## config.mk

```make
export PLATFORM = ihp-sg13g2
export DESIGN_NAME = pixel_fetch
export DESIGN_NICKNAME = d
export VERILOG_FILES = /design/src/rtl/pixel_fetch_pkg.sv /design/src/rtl/pixel_palette.sv /design/src/rtl/pixel_fetch.sv
export SDC_FILE = /design/constraint.sdc
export NUM_CORES = 1
export LEC_CHECK = 0
export BUFFER_PORTS_ARGS = -buffer_cell sg13g2_buf_2
export CAP_MARGIN = 0
export CORE_ASPECT_RATIO = 0.7
export CORE_MARGIN = 20
export CORE_UTILIZATION = 55
export CTS_CLUSTER_SIZE = 7
export DETAILED_ROUTE_END_ITERATION = 10
export PLACE_DENSITY = 0.75
export SYNTH_ARGS = -nofsm -noshare
export SYNTH_HDL_FRONTEND = slang
export SYNTH_HIERARCHICAL = 1
export SYNTH_SLANG_ARGS = --single-unit
```

## constraint.sdc

```tcl
create_clock -name clk -period 3.23 [get_ports clk]
set_input_delay 0.4845 -clock clk [delete_from_list [all_inputs] [get_ports clk]]
set_output_delay 0.4845 -clock clk [all_outputs]
set_load 0.005 [all_outputs]
```

## src/rtl/pixel_fetch_pkg.sv

```systemverilog
// Mode constants, palette sizing and bit-replication helpers shared by the
// pixel fetch pipeline and its palette.
package pixel_fetch_pkg;
  localparam logic [1:0] BPP_1        = 2'd0;
  localparam logic [1:0] BPP_2        = 2'd1;
  localparam logic [1:0] BPP_4        = 2'd2;
  localparam logic [1:0] BPP_8_RGB332 = 2'd3;

  localparam int PAL_DEPTH   = 16;
  localparam int PAL_IDX_W   = 4;
  localparam int MAX_COLOR_W = 32;

  // Repeats the low src_w bits of value MSB-first, then keeps the top color_w bits.
  function automatic logic [MAX_COLOR_W-1:0] rep_expand(input logic [7:0] value,
                                                        input int src_w,
                                                        input int color_w);
    logic [63:0] acc;
    logic [63:0] src;
    int          total;
    acc   = '0;
    total = 0;
    src   = 64'(value) & ((64'd1 << src_w) - 64'd1);
    for (int r = 0; r < MAX_COLOR_W; r++) begin
      if (total < color_w) begin
        acc   = (acc << src_w) | src;
        total = total + src_w;
      end
    end
    return MAX_COLOR_W'(acc >> (total - color_w));
  endfunction

  // All three channels of a default entry share this value.
  function automatic logic [MAX_COLOR_W-1:0] default_pal_entry(input logic [PAL_IDX_W-1:0] i,
                                                               input int color_w);
    return rep_expand({4'b0000, i}, PAL_IDX_W, color_w);
  endfunction
endpackage

```

## src/rtl/pixel_palette.sv

```systemverilog
// 16-entry {R,G,B} palette: synchronous write, reset to a grey ramp, combinational read.
module pixel_palette
  import pixel_fetch_pkg::*;
#(
  parameter int COLOR_W = 8
) (
  input  logic                 clk,
  input  logic                 rst,
  input  logic                 we_i,
  input  logic [PAL_IDX_W-1:0] waddr_i,
  input  logic [3*COLOR_W-1:0] wdata_i,
  input  logic [PAL_IDX_W-1:0] raddr_i,
  output logic [3*COLOR_W-1:0] rdata_o
);
  logic [3*COLOR_W-1:0] pal_q [PAL_DEPTH];

  always_ff @(posedge clk) begin
    if (rst) begin
      for (int i = 0; i < PAL_DEPTH; i++) begin
        pal_q[i] <= {3{COLOR_W'(default_pal_entry(PAL_IDX_W'(i), COLOR_W))}};
      end
    end else if (we_i) begin
      pal_q[waddr_i] <= wdata_i;
    end
  end

  // Read before write: a same-edge write is seen only by later reads.
  assign rdata_o = pal_q[raddr_i];
endmodule

```

## src/rtl/pixel_fetch.sv

```systemverilog
// Three-stage pixel fetch: ROM word addressing, MSB-first field extraction,
// then palette lookup or RGB332 expansion into registered RGB outputs.
module pixel_fetch
  import pixel_fetch_pkg::*;
#(
  parameter int ADDR_W  = 19,
  parameter int WORD_W  = 8,
  parameter int COLOR_W = 8
) (
  input  logic                 clk,
  input  logic                 rst,
  input  logic                 in_valid,
  input  logic [ADDR_W-1:0]    vga_addr,
  input  logic [1:0]           bpp_sel,
  output logic                 rom_rden,
  output logic [ADDR_W-1:0]    rom_addr,
  input  logic [WORD_W-1:0]    rom_data,
  input  logic                 pal_we,
  input  logic [PAL_IDX_W-1:0] pal_addr,
  input  logic [3*COLOR_W-1:0] pal_data,
  output logic                 out_valid,
  output logic [COLOR_W-1:0]   o_red,
  output logic [COLOR_W-1:0]   o_green,
  output logic [COLOR_W-1:0]   o_blue
);
  localparam int               OFS_W    = $clog2(WORD_W);
  localparam logic [OFS_W-1:0] OFS_MASK = OFS_W'(WORD_W - 1);

  // Stage 0: word address and pixel offset; log2(ppw) = log2(WORD_W) - mode
  logic [OFS_W-1:0] k_d;

  always_comb begin
    rom_rden = in_valid;
    rom_addr = vga_addr >> (OFS_W - int'(bpp_sel));
    k_d      = vga_addr[OFS_W-1:0] & (OFS_MASK >> bpp_sel);
  end

  logic             vld_p1_q;
  logic [OFS_W-1:0] k_p1_q;
  logic [1:0]       mode_p1_q;

  always_ff @(posedge clk) begin
    if (rst) begin
      vld_p1_q  <= 1'b0;
      k_p1_q    <= '0;
      mode_p1_q <= BPP_1;
    end else begin
      vld_p1_q  <= in_valid;
      k_p1_q    <= k_d;
      mode_p1_q <= bpp_sel;
    end
  end

  // Stage 1: ROM word arrives; pixel k sits k fields below the MSB
  int                fw;
  logic [WORD_W-1:0] aligned;
  logic [7:0]        field_d;

  always_comb begin
    fw      = 1 << mode_p1_q;
    aligned = rom_data >> (WORD_W - (int'(k_p1_q) + 1) * fw);
    field_d = aligned[7:0] & (8'hFF >> (8 - fw));
  end

  logic       vld_p2_q;
  logic [1:0] mode_p2_q;
  logic [7:0] field_p2_q;

  always_ff @(posedge clk) begin
    if (rst) begin
      vld_p2_q   <= 1'b0;
      mode_p2_q  <= BPP_1;
      field_p2_q <= '0;
    end else begin
      vld_p2_q   <= vld_p1_q;
      mode_p2_q  <= mode_p1_q;
      field_p2_q <= field_d;
    end
  end

  // Stage 2: palette index by field replication, or direct RGB332 expansion
  logic [PAL_IDX_W-1:0] idx_d;
  logic [3*COLOR_W-1:0] pal_rgb;
  logic [COLOR_W-1:0]   red_d, green_d, blue_d;

  always_comb begin
    unique case (mode_p2_q)
      BPP_1:   idx_d = {4{field_p2_q[0]}};
      BPP_2:   idx_d = {2{field_p2_q[1:0]}};
      default: idx_d = field_p2_q[3:0];
    endcase
  end

  pixel_palette #(
    .COLOR_W (COLOR_W)
  ) u_palette (
    .clk     (clk),
    .rst     (rst),
    .we_i    (pal_we),
    .waddr_i (pal_addr),
    .wdata_i (pal_data),
    .raddr_i (idx_d),
    .rdata_o (pal_rgb)
  );

  always_comb begin
    red_d   = '0;
    green_d = '0;
    blue_d  = '0;
    if (vld_p2_q) begin
      if (mode_p2_q == BPP_8_RGB332) begin
        red_d   = COLOR_W'(rep_expand({5'b0, field_p2_q[7:5]}, 3, COLOR_W));
        green_d = COLOR_W'(rep_expand({5'b0, field_p2_q[4:2]}, 3, COLOR_W));
        blue_d  = COLOR_W'(rep_expand({6'b0, field_p2_q[1:0]}, 2, COLOR_W));
      end else begin
        {red_d, green_d, blue_d} = pal_rgb;
      end
    end
  end

  // Stage 3: registered outputs
  always_ff @(posedge clk) begin
    if (rst) begin
      out_valid <= 1'b0;
      o_red     <= '0;
      o_green   <= '0;
      o_blue    <= '0;
    end else begin
      out_valid <= vld_p2_q;
      o_red     <= red_d;
      o_green   <= green_d;
      o_blue    <= blue_d;
    end
  end
endmodule

```

==> flow_metrics.py, run 1 <==
metrics = {
    "routing": {
        "wl_metal2_um": 39800,
        "firstDrtPassIters": 5,
        "metal4WireLength_um": 1350,
        "drt_iter0_drc": 717,
        "drc": 0,
        "wl_metal3_um": 36500,
        "highest_layer": "Metal5",
        "wirelength_um": 77700,
        "vias": 14500,
        "viasPerCell": 5.95,
        "ant_nets": 0,
        "post_drt_wl_per_cell_um": 31.8,
    },
    "place": {
        "portBuffers": 105,
        "placedInstanceArea_um2": 44000,
        "gp_congestion": 0.517,
        "dp_slack_ns": 0.839,
        "dp_hpwl_um": 57400,
    },
    "final_layout": {
        "regArea_um2": 20900,
        "diodes": 0,
        "multi_input_area_um2": 17200,
        "fill_cells": 3275,
        "design_area_um2": 47700,
        "synthToLayoutAreaGrowth_pct": 16.8,
        "final_net_count": 2504,
        "layout-drive-gt1-share": 0.0912,
    },
    "synth": {
        "synthCells": 1785,
        "yosys.area.top_type": "dfrbpq_1",
        "yosysWarnings": 4,
        "ys_seq_area_frac": 0.511,
        "synth_cell_type_count": 36,
        "synth_top_area_share": 0.511,
        "yosys-top-cells-area": "dfrbpq_1 (51%), mux2_1 (19%), mux4_1 (9.0%)",
        "syn_area_per_cell_um2": 22.9,
        "ys_ff_latch": 426,
        "synthesis.area_um2": 40800,
    },
    "worst_setup_path": {
        "end_kind": "flip-flop",
        "ff2ff_setup_slack_ns": 1.03,
        "timing.rr.end": "o_blue[4]",
        "cp_max_fo": 8,
        "required_ns": 3.39,
        "critPathCapture": "o_blue[4]",
        "critical_path_class": "flip-flop to flip-flop",
        "arrival_ns": 2.36,
        "critical_path.startpoint": "field_p2_q[0]",
        "r2r_start": "field_p2_q[0]",
        "start_kind": "flip-flop",
        "reg2regPathDepth": 8,
    },
    "floorplanning": {
        "nWellTaps": 0,
        "io_pins": 106,
        "die_x_um": 366,
        "fp.dieArea_um2": 98000,
        "die_y_um": 268,
        "core_area_um2": 72600,
        "start_util": 0.563,
        "rows": 59,
    },
    "sta": {
        "hold_viol": 0,
        "relSlewSlack": 0.595,
        "period_share": 0.680,
        "slew_violations": 0,
        "fin_ws_ns": 1.03,
        "period_minus_slack_ns": 2.20,
        "drv_fanout": 1,
        "setup_viol": 0,
        "hold_ws_ns": 0.268,
        "skew_ns": 0.00636,
        "max_clock_freq_mhz": 455,
        "tns_ns": 0,
        "worst_pin_slew_ns": 1.01,
        "rsz0062_at_grt": "no",
    },
    "clocking": {
        "post-cts-setup-buffers": 0,
        "tritoncts": "built",
        "cts_buffers": 78,
        "htreeDepth": 4,
        "ctsResizeCount": 0,
        "cts-root-buf": "buf_16",
        "hold_buffers": 0,
        "clk_pin_slew_ns": 0.02,
        "max-clock-path-buffers": 3,
        "clock_latency_ns": 0.31,
        "cts.sinks": 426,
    },
    "power": {
        "pwr-share-seq": 0.526,
        "p_sw_mw": 2.18,
        "comb_power_share": 0.069,
        "p_int_mw": 11.0,
        "powerDensity_nw_per_um2": 276,
        "peakVddDrop_mv": 4.67,
        "sw_frac_of_total": 0.166,
        "p_clk_frac": 0.404,
        "leakage_nw": 1900,
    },
    "global_routing": {
        "grt_util_all_layers": 0.102,
        "grt_first_pass_wirelength_um": 118000,
        "overflow": 0,
        "antenna_found_initial": 0,
        "grt_max_degree": 17,
        "grt_pass1_vias": 15800,
    },
    "outcome": {
        "violations": "max-fanout violations",
        "status": "finished with violations",
    },
    "flow_run": {
        "maxCapViolCount": 0,
    },
    "worst_hold_path": {
        "worstHoldPathType": "flip-flop to flip-flop",
    },
}
==> state kept, by name (all words and copies together), names as in the netlist <==
| name | count |
|---|---|
| u_palette/pal_q | 384 |
| field_p2_q | 8 |
| o_blue | 8 |
| o_green | 8 |
| o_red | 8 |
| k_p1_q | 3 |
| mode_p1_q | 2 |
| mode_p2_q | 2 |
| out_valid | 1 |
| vld_p1_q | 1 |
| vld_p2_q | 1 |
==> power by group through the flow <==
stage | sequential (mW) | clock [mW] | combinational [mW]
2_1_floorplan | 6.97 | 0 | 0.685
3_3_place_gp | 6.98 | 0 | 0.884
3_5_place_dp | 6.98 | 0 | 0.892
4_1_cts | 6.93 | 5.35 | 0.898
5_1_grt | 6.94 | 5.55 | 0.977
6_report | 6.93 | 5.33 | 0.911
==> how the worst min path moves through the flow <==
stage          slack [ns]      from  depth (start not counted)       end
4_1_cts              0.27  vld_p1_q                          1  vld_p2_q
2_1_floorplan        0.25  vld_p1_q                          1  vld_p2_q
5_1_grt              0.28  vld_p1_q                          1  vld_p2_q
3_3_place_gp         0.25  vld_p1_q                          1  vld_p2_q
3_5_place_dp         0.26  vld_p1_q                          1  vld_p2_q
6_report             0.27  vld_p1_q                          1  vld_p2_q
==> layout by cell type (no fill, tap or decap) <==
| master | instances |
|---|---|
| nor4_1 | 2 |
| nor2b_2 | 2 |
| a21oi_2 | 1 |
| buf_2 | 121 |
| mux4_1 | 97 |
| nor2b_1 | 203 |
| nand3b_1 | 2 |
| mux2_1 | 423 |
| inv_1 | 12 |
| buf_1 | 228 |
| and2_1 | 11 |
| or4_1 | 3 |
| and3_1 | 5 |
| a21o_1 | 3 |
| or2_1 | 194 |
| o21ai_1 | 9 |
| nor2_1 | 14 |
| tiehi | 426 |
| nor3_2 | 2 |
| nand2_1 | 66 |
| nand3_1 | 2 |
| dfrbpq_1 | 426 |
| nand2_2 | 2 |
| inv_2 | 2 |
| buf_4 | 2 |
| buf_16 | 81 |
| or4_2 | 1 |
| nor2_2 | 2 |
| a22oi_1 | 51 |
| a21oi_1 | 30 |
| nand4_1 | 6 |
| nor4_2 | 7 |
| nand2b_1 | 4 |
| a221oi_1 | 1 |
| nor3_1 | 4 |
==> worst max-delay path: stages, from the launching register on <==
cell	delay [ns]
dfrbpq_1	0.22
buf_1	0.27
mux2_1	0.21
nor2b_1	0.48
buf_1	0.33
a22oi_1	0.20
nand2_1	0.10
nand2_1	0.09
a21oi_1	0.13
==> cell type report <==
type,count,share of cell area
sequential,426,0.437
multi-input combinational,1147,0.361
clock buffer,81,0.0770
tie,426,0.0648
timing repair buffer,351,0.0583
inverter,13,0.00156
clock inverter,1,0.000114
==> Yosys cell counts (all sizes together) <==
cell type / instances
dfrbpq: 426
nor2: 16
a21oi: 31
nor4: 9
buf: 197
nor3: 6
nor2b: 205
a22oi: 51
tiehi: 2
or4: 4
nand3: 2
and2: 11
nand2b: 4
or2: 194
nand4: 6
a21o: 3
a221oi: 1
and3: 5
o21ai: 9
mux2: 423
inv: 13
nand3b: 2
mux4: 97
nand2: 68
==> logic make-up (layout without fill, tap and decap cells) <==
kind of cell,count (synthesis),after routing,share of synthesized area
DFF,426,426,0.511
buffers and inverters,210,446,0.0673
muxes,520,520,0.278
AOI/OAI and AO/OA,95,95,0.0239
and+or+nand+nor,532,532,0.119
other,2,426,0.000355
==> per-layer routing <==
layer | GRT usage | up-vias
Metal1 | - | 7525
Metal2 | 0.239 | 6781
Metal3 | 0.176 | 228
Metal4 | 0.000386 | 2
Metal5 | 0 | -
==> per-stage QoR <==
stage	power (mW)	util	cells
global route	13.5	0.657	2445
finish	13.2	0.657	2445
global placement	7.86	0.607	2363
CTS	13.2	0.657	2445
detailed placement	7.87	0.607	2363
floorplan	7.66	-	2209
Note: power is estimated with default switching activity, not from simulation.
==> inputs of run 2 (changes only) <==
ABC_AREA = 1   (was not set)
clock period = 2.1 ns   (was 3.23 ns; I/O delays follow)
==> flow_metrics.py, run 2 <==
metrics = {
    "synth": {
        "ys_seq_area_frac": 0.527,
        "yosys.area.top_type": "dfrbpq_1",
        "ys_ff_latch": 426,
        "synth_cell_type_count": 30,
        "synth_most_common_cell": "nand2_1",
        "synth_common_cells": "nand2_1 (638), dfrbpq_1 (426), nand3_1 (327)",
        "yosysWarnings": 4,
        "synthCells": 2688,
        "ys.flop_type": "dfrbpq_1",
        "synth_top_area_share": 0.527,
        "synthesis.area_um2": 39600,
        "syn_area_per_cell_um2": 14.7,
        "yosys-top-cells-area": "dfrbpq_1 (53%), nand2_1 (12%), nand3_1 (7.5%)",
    },
    "routing": {
        "vias": 19900,
        "ant_nets": 0,
        "drc": 0,
        "viasPerCell": 5.91,
        "wirelength_um": 94400,
        "post_drt_wl_per_cell_um": 28.0,
        "firstDrtPassIters": 7,
        "drt_iter0_drc": 1303,
    },
    "worst_setup_path": {
        "critical_path.startpoint": "field_p2_q[0]",
        "slowest_delay_ns": 0.27,
        "path_cells": "mux2_1 -> inv_2 -> buf_2 -> buf_1 -> nand2_1 -> nand3_1 -> nand3_1 -> nand3_1 -> nand2_1 -> nand2_1 -> a21oi_1",
        "arrival_ns": 2.10,
        "timing.rr.end": "o_green[5]",
        "start_kind": "flip-flop",
        "critical_path_class": "flip-flop to flip-flop",
        "path_depth": 11,
        "ff2ff_setup_slack_ns": 0.17,
        "crit_family": "simple AND/OR/NAND/NOR gates",
        "critPathCapture": "o_green[5]",
        "required_ns": 2.27,
        "r2r_start": "field_p2_q[0]",
        "cp_max_fo": 8,
        "reg2regPathDepth": 11,
        "cp.buffers_inverters": 3,
        "critPathSlowestCell": "mux2_1",
        "end_kind": "flip-flop",
    },
    "global_routing": {
        "grt_util_all_layers": 0.127,
        "overflow": 0,
        "grt_pass1_vias": 20000,
        "antenna_found_initial": 0,
        "grt_first_pass_wirelength_um": 141000,
        "grt_max_degree": 17,
    },
    "floorplanning": {
        "io_pins": 106,
        "start_util": 0.564,
        "nWellTaps": 0,
        "die_y_um": 265,
        "rows": 58,
        "fp.dieArea_um2": 95400,
        "core_area_um2": 70200,
        "die_x_um": 361,
    },
    "final_layout": {
        "layout.cells.non_filler": 3367,
        "layout-drive-gt1-share": 0.0784,
        "top_register": "u_palette/pal_q",
        "final_common_cell": "nand2_1",
        "final_net_count": 3426,
        "fin_util": 0.670,
        "diodes": 0,
        "largest_reg_flops": 384,
        "final_cell_mix": "nand2_1 (638), dfrbpq_1 (426), tiehi (426)",
        "design_area_um2": 47000,
        "synthToLayoutAreaGrowth_pct": 18.7,
    },
    "sta": {
        "relSlewSlack": 0.817,
        "rsz0062_at_grt": "no",
        "slew_violations": 0,
        "period_share": 0.917,
        "worst_pin_slew_ns": 0.459,
        "max_clock_freq_mhz": 519,
        "fin_ws_ns": 0.173,
        "drv_fanout": 1,
        "hold_ws_ns": 0.153,
        "setup_viol": 0,
        "period_minus_slack_ns": 1.93,
        "hold_viol": 0,
        "tns_ns": 0,
        "skew_ns": 0.00631,
    },
    "clocking": {
        "post-cts-setup-buffers": 0,
        "tritoncts": "built",
        "htreeDepth": 4,
        "cts_buffers": 78,
        "clock_latency_ns": 0.32,
        "clk_pin_slew_ns": 0.02,
        "cts-root-buf": "buf_16",
        "hold_buffers": 0,
        "cts.sinks": 426,
        "max-clock-path-buffers": 3,
        "ctsResizeCount": 0,
    },
    "place": {
        "place_inst": 3285,
        "dp_slack_ns": 0.199,
        "placedInstanceArea_um2": 43300,
        "dp_hpwl_um": 72200,
        "portBuffers": 105,
        "gp_congestion": 0.501,
    },
    "power": {
        "p_sw_mw": 4.12,
        "pwr-share-seq": 0.510,
        "finalPower_mw": 20.9,
        "sw_frac_of_total": 0.197,
        "peakVddDrop_mv": 46.2,
        "leakage_nw": 1720,
        "powerDensity_nw_per_um2": 445,
        "comb_power_share": 0.097,
        "p_int_mw": 16.8,
        "p_clk_frac": 0.393,
    },
    "outcome": {
        "status": "finished with violations",
        "violations": "max-fanout violations",
    },
    "worst_hold_path": {
        "worstHoldPathType": "input pin to flip-flop",
        "hp-start": "bpp_sel[1]",
    },
    "flow_run": {
        "maxCapViolCount": 0,
    },
}
run 2: cell count changes in the layout (fill, tap and decap cells not counted), moves of 11 or more:
cell	previous run	this run
nand2_1	66	638
mux2_1	423	2
nand3_1	2	327
inv_1	12	327
o21ai_1	9	231
nor2b_1	203	6
or2_1	194	0
nor2_1	14	137
a21oi_1	30	136
mux4_1	97	0
a22oi_1	51	118
nand2b_1	4	55
buf_1	228	258
inv_2	2	13
run 2: cell families after synthesis:
| logic type | count (synthesis) | synth area share |
|---|---|---|
| AO/OA/AOI/OAI | 486 | 0.117 |
| XOR/XNOR | 1 | 0.000366 |
| buffers and inverters | 562 | 0.111 |
| flip-flops | 426 | 0.527 |
| multiplexers | 2 | 0.000916 |
| other | 2 | 0.000366 |
| AND/OR/NAND/NOR | 1209 | 0.244 |
run 2: layout make-up:
cell class              count  area (um2)
clock buffers              81        3670
flip-flops and latches    426       20900
tie cells                 426        3090
clock inverters             1        5.44
multi-input cells        1698       14300
repair buffers            389        3090
inverters                 346        1950
fillers                  3450       23200
run 2: worst min-delay path by stage:
stage / endpoint / slack, ns / cells after the start
finish: k_p1_q[2] / 0.15 / 2
global route: k_p1_q[2] / 0.12 / 2
CTS: k_p1_q[2] / 0.12 / 2
detailed placement: vld_p2_q / 0.25 / 1
global placement: vld_p2_q / 0.25 / 1
floorplan: vld_p2_q / 0.25 / 1
run 2: layer usage:
metal	global-route usage	share of wire	up-vias	wire, um
Metal1	-	-	9871	-
Metal2	0.283	0.47	9272	43900
Metal3	0.224	0.48	753	45400
Metal4	0.00528	0.051	18	4840
Metal5	0	0.0021	-	200
run 2: power by group through the flow:
stage	clock network [mW]	logic, mW	registers (mW)
finish	8.23	2.03	10.7
global route	8.54	2.22	10.7
CTS	8.23	1.97	10.7
detailed placement	0	1.95	10.7
global placement	0	1.91	10.7
floorplan	0	1.28	10.7
==> inputs of run 3 (changes only) <==
PLACE_DENSITY = 0.86   (was 0.75)
==> flow_metrics.py, run 3 (synthesized netlist as in run 2, its figures left out) <==
metrics = {
    "outcome": {
        "status": "finished with violations",
        "violations": "max-fanout violations",
    },
    "sta": {
        "max_clock_freq_mhz": 495,
        "relSlewSlack": 0.790,
        "slew_violations": 0,
        "hold_viol": 0,
        "drv_fanout": 1,
        "fin_ws_ns": 0.0791,
        "worst_pin_slew_ns": 0.527,
        "skew_ns": 0.00615,
        "tns_ns": 0,
        "period_share": 0.962,
        "setup_viol": 0,
        "rsz0062_at_grt": "no",
        "period_minus_slack_ns": 2.02,
    },
    "final_layout": {
        "design_area_um2": 47000,
        "diodes": 0,
        "synthToLayoutAreaGrowth_pct": 18.7,
        "layout.cells.non_filler": 3360,
        "largest_reg_flops": 384,
        "final_net_count": 3419,
        "final_common_cell": "nand2_1",
        "layout-drive-gt1-share": 0.0798,
        "final_cell_mix": "nand2_1 (638), dfrbpq_1 (426), tiehi (426)",
        "top_register": "u_palette/pal_q",
    },
    "floorplanning": {
        "rows": 58,
        "core_area_um2": 70200,
        "die_x_um": 361,
        "die_y_um": 265,
        "fp.dieArea_um2": 95400,
        "nWellTaps": 0,
        "io_pins": 106,
        "start_util": 0.564,
    },
    "worst_setup_path": {
        "cp_max_fo": 8,
        "required_ns": 2.27,
        "timing.rr.end": "o_blue[1]",
        "critPathCapture": "o_blue[1]",
        "r2r_start": "field_p2_q[1]",
        "arrival_ns": 2.19,
        "critical_path_class": "flip-flop to flip-flop",
        "reg2regPathDepth": 12,
        "end_kind": "flip-flop",
        "start_kind": "flip-flop",
        "critical_path.startpoint": "field_p2_q[1]",
        "ff2ff_setup_slack_ns": 0.08,
    },
    "routing": {
        "wl_metal2_um": 44400,
        "firstDrtPassIters": 5,
        "metal4WireLength_um": 7620,
        "drt_iter0_drc": 1415,
        "viasPerCell": 6.11,
        "wl_metal3_um": 46100,
        "highest_layer": "Metal5",
        "vias": 20500,
        "ant_nets": 0,
        "drc": 0,
        "wirelength_um": 98500,
        "post_drt_wl_per_cell_um": 29.3,
    },
    "clocking": {
        "cts.sinks": 426,
        "cts-root-buf": "buf_16",
        "clk_pin_slew_ns": 0.02,
        "tritoncts": "built",
        "max-clock-path-buffers": 3,
        "htreeDepth": 4,
        "clock_latency_ns": 0.31,
        "hold_buffers": 0,
        "cts_buffers": 78,
    },
    "worst_hold_path": {
        "worstHoldPathType": "input pin to flip-flop",
    },
    "global_routing": {
        "grt_util_all_layers": 0.132,
        "grt_pass1_vias": 20000,
        "antenna_found_initial": 0,
        "overflow": 0,
        "grt_first_pass_wirelength_um": 147000,
        "grt_max_degree": 17,
    },
    "place": {
        "dp_slack_ns": 0.197,
        "dp_hpwl_um": 75700,
        "portBuffers": 105,
        "placedInstanceArea_um2": 43300,
        "gp_congestion": 0.544,
        "place_inst": 3278,
    },
    "power": {
        "peakVddDrop_mv": 18.3,
        "powerDensity_nw_per_um2": 445,
        "leakage_nw": 1760,
    },
    "flow_run": {
        "maxCapViolCount": 0,
    },
}
## run 3: final cells by class
type | count | area, um2
repair buffers | 382 | 3080
clock buffers | 81 | 3670
tie cells | 426 | 3090
multi-input cells | 1698 | 14300
inverters | 346 | 1950
clock inverters | 1 | 5.44
flip-flops and latches | 426 | 20900
fillers | 3245 | 23200
## run 3: how the worst min path moves through the flow
stage | end | cells after the start | slack, ns | start
after CTS | u_palette/pal_q[0][20] | 3 | 0.12 | pal_data[20]
after global placement | vld_p2_q | 1 | 0.25 | vld_p1_q
after detailed placement | vld_p2_q | 1 | 0.26 | vld_p1_q
after global routing | u_palette/pal_q[0][8] | 3 | 0.13 | pal_data[8]
final | k_p1_q[0] | 2 | 0.17 | vga_addr[0]
after floorplan | vld_p2_q | 1 | 0.25 | vld_p1_q
## run 3: worst max-delay path, stage by stage, from the launching register on
cell	delay, ns
dfrbpq_1	0.18
inv_1	0.06
a21oi_1	0.10
o21ai_1	0.09
o21ai_1	0.08
buf_1	0.32
buf_1	0.31
nand3_1	0.25
nand2_1	0.13
nand2_1	0.07
nand2_1	0.07
nand2_1	0.06
a21oi_1	0.13
## run 3: routing by layer
metal   vias to the layer above  GRT usage
Metal1                     9877          -
Metal2                     9476      0.303
Metal3                     1143      0.224
Metal4                       37    0.00992
Metal5                        -          0
## run 3: power breakdown
| part | switching, mW | internal [mW] |
|---|---|---|
| Clock | 2.64 | 5.60 |
| Combinational | 1.42 | 0.581 |
| Sequential | 0.0433 | 10.6 |
## run 3: timing repair
action,4_1_cts,5_1_grt
gates resized for setup,0,1
setup endpoints to repair,0,1
setup buffers,0,0
## run 3: stage by stage
step                      hold WS (ns)  total power [mW]  utilization
final                            0.172              20.9        0.670
after global routing             0.132              21.4        0.670
after CTS                        0.117              20.8        0.670
after detailed placement         0.261              12.6        0.617
after global placement           0.251              12.6        0.617
after floorplan                  0.246              12.0            -
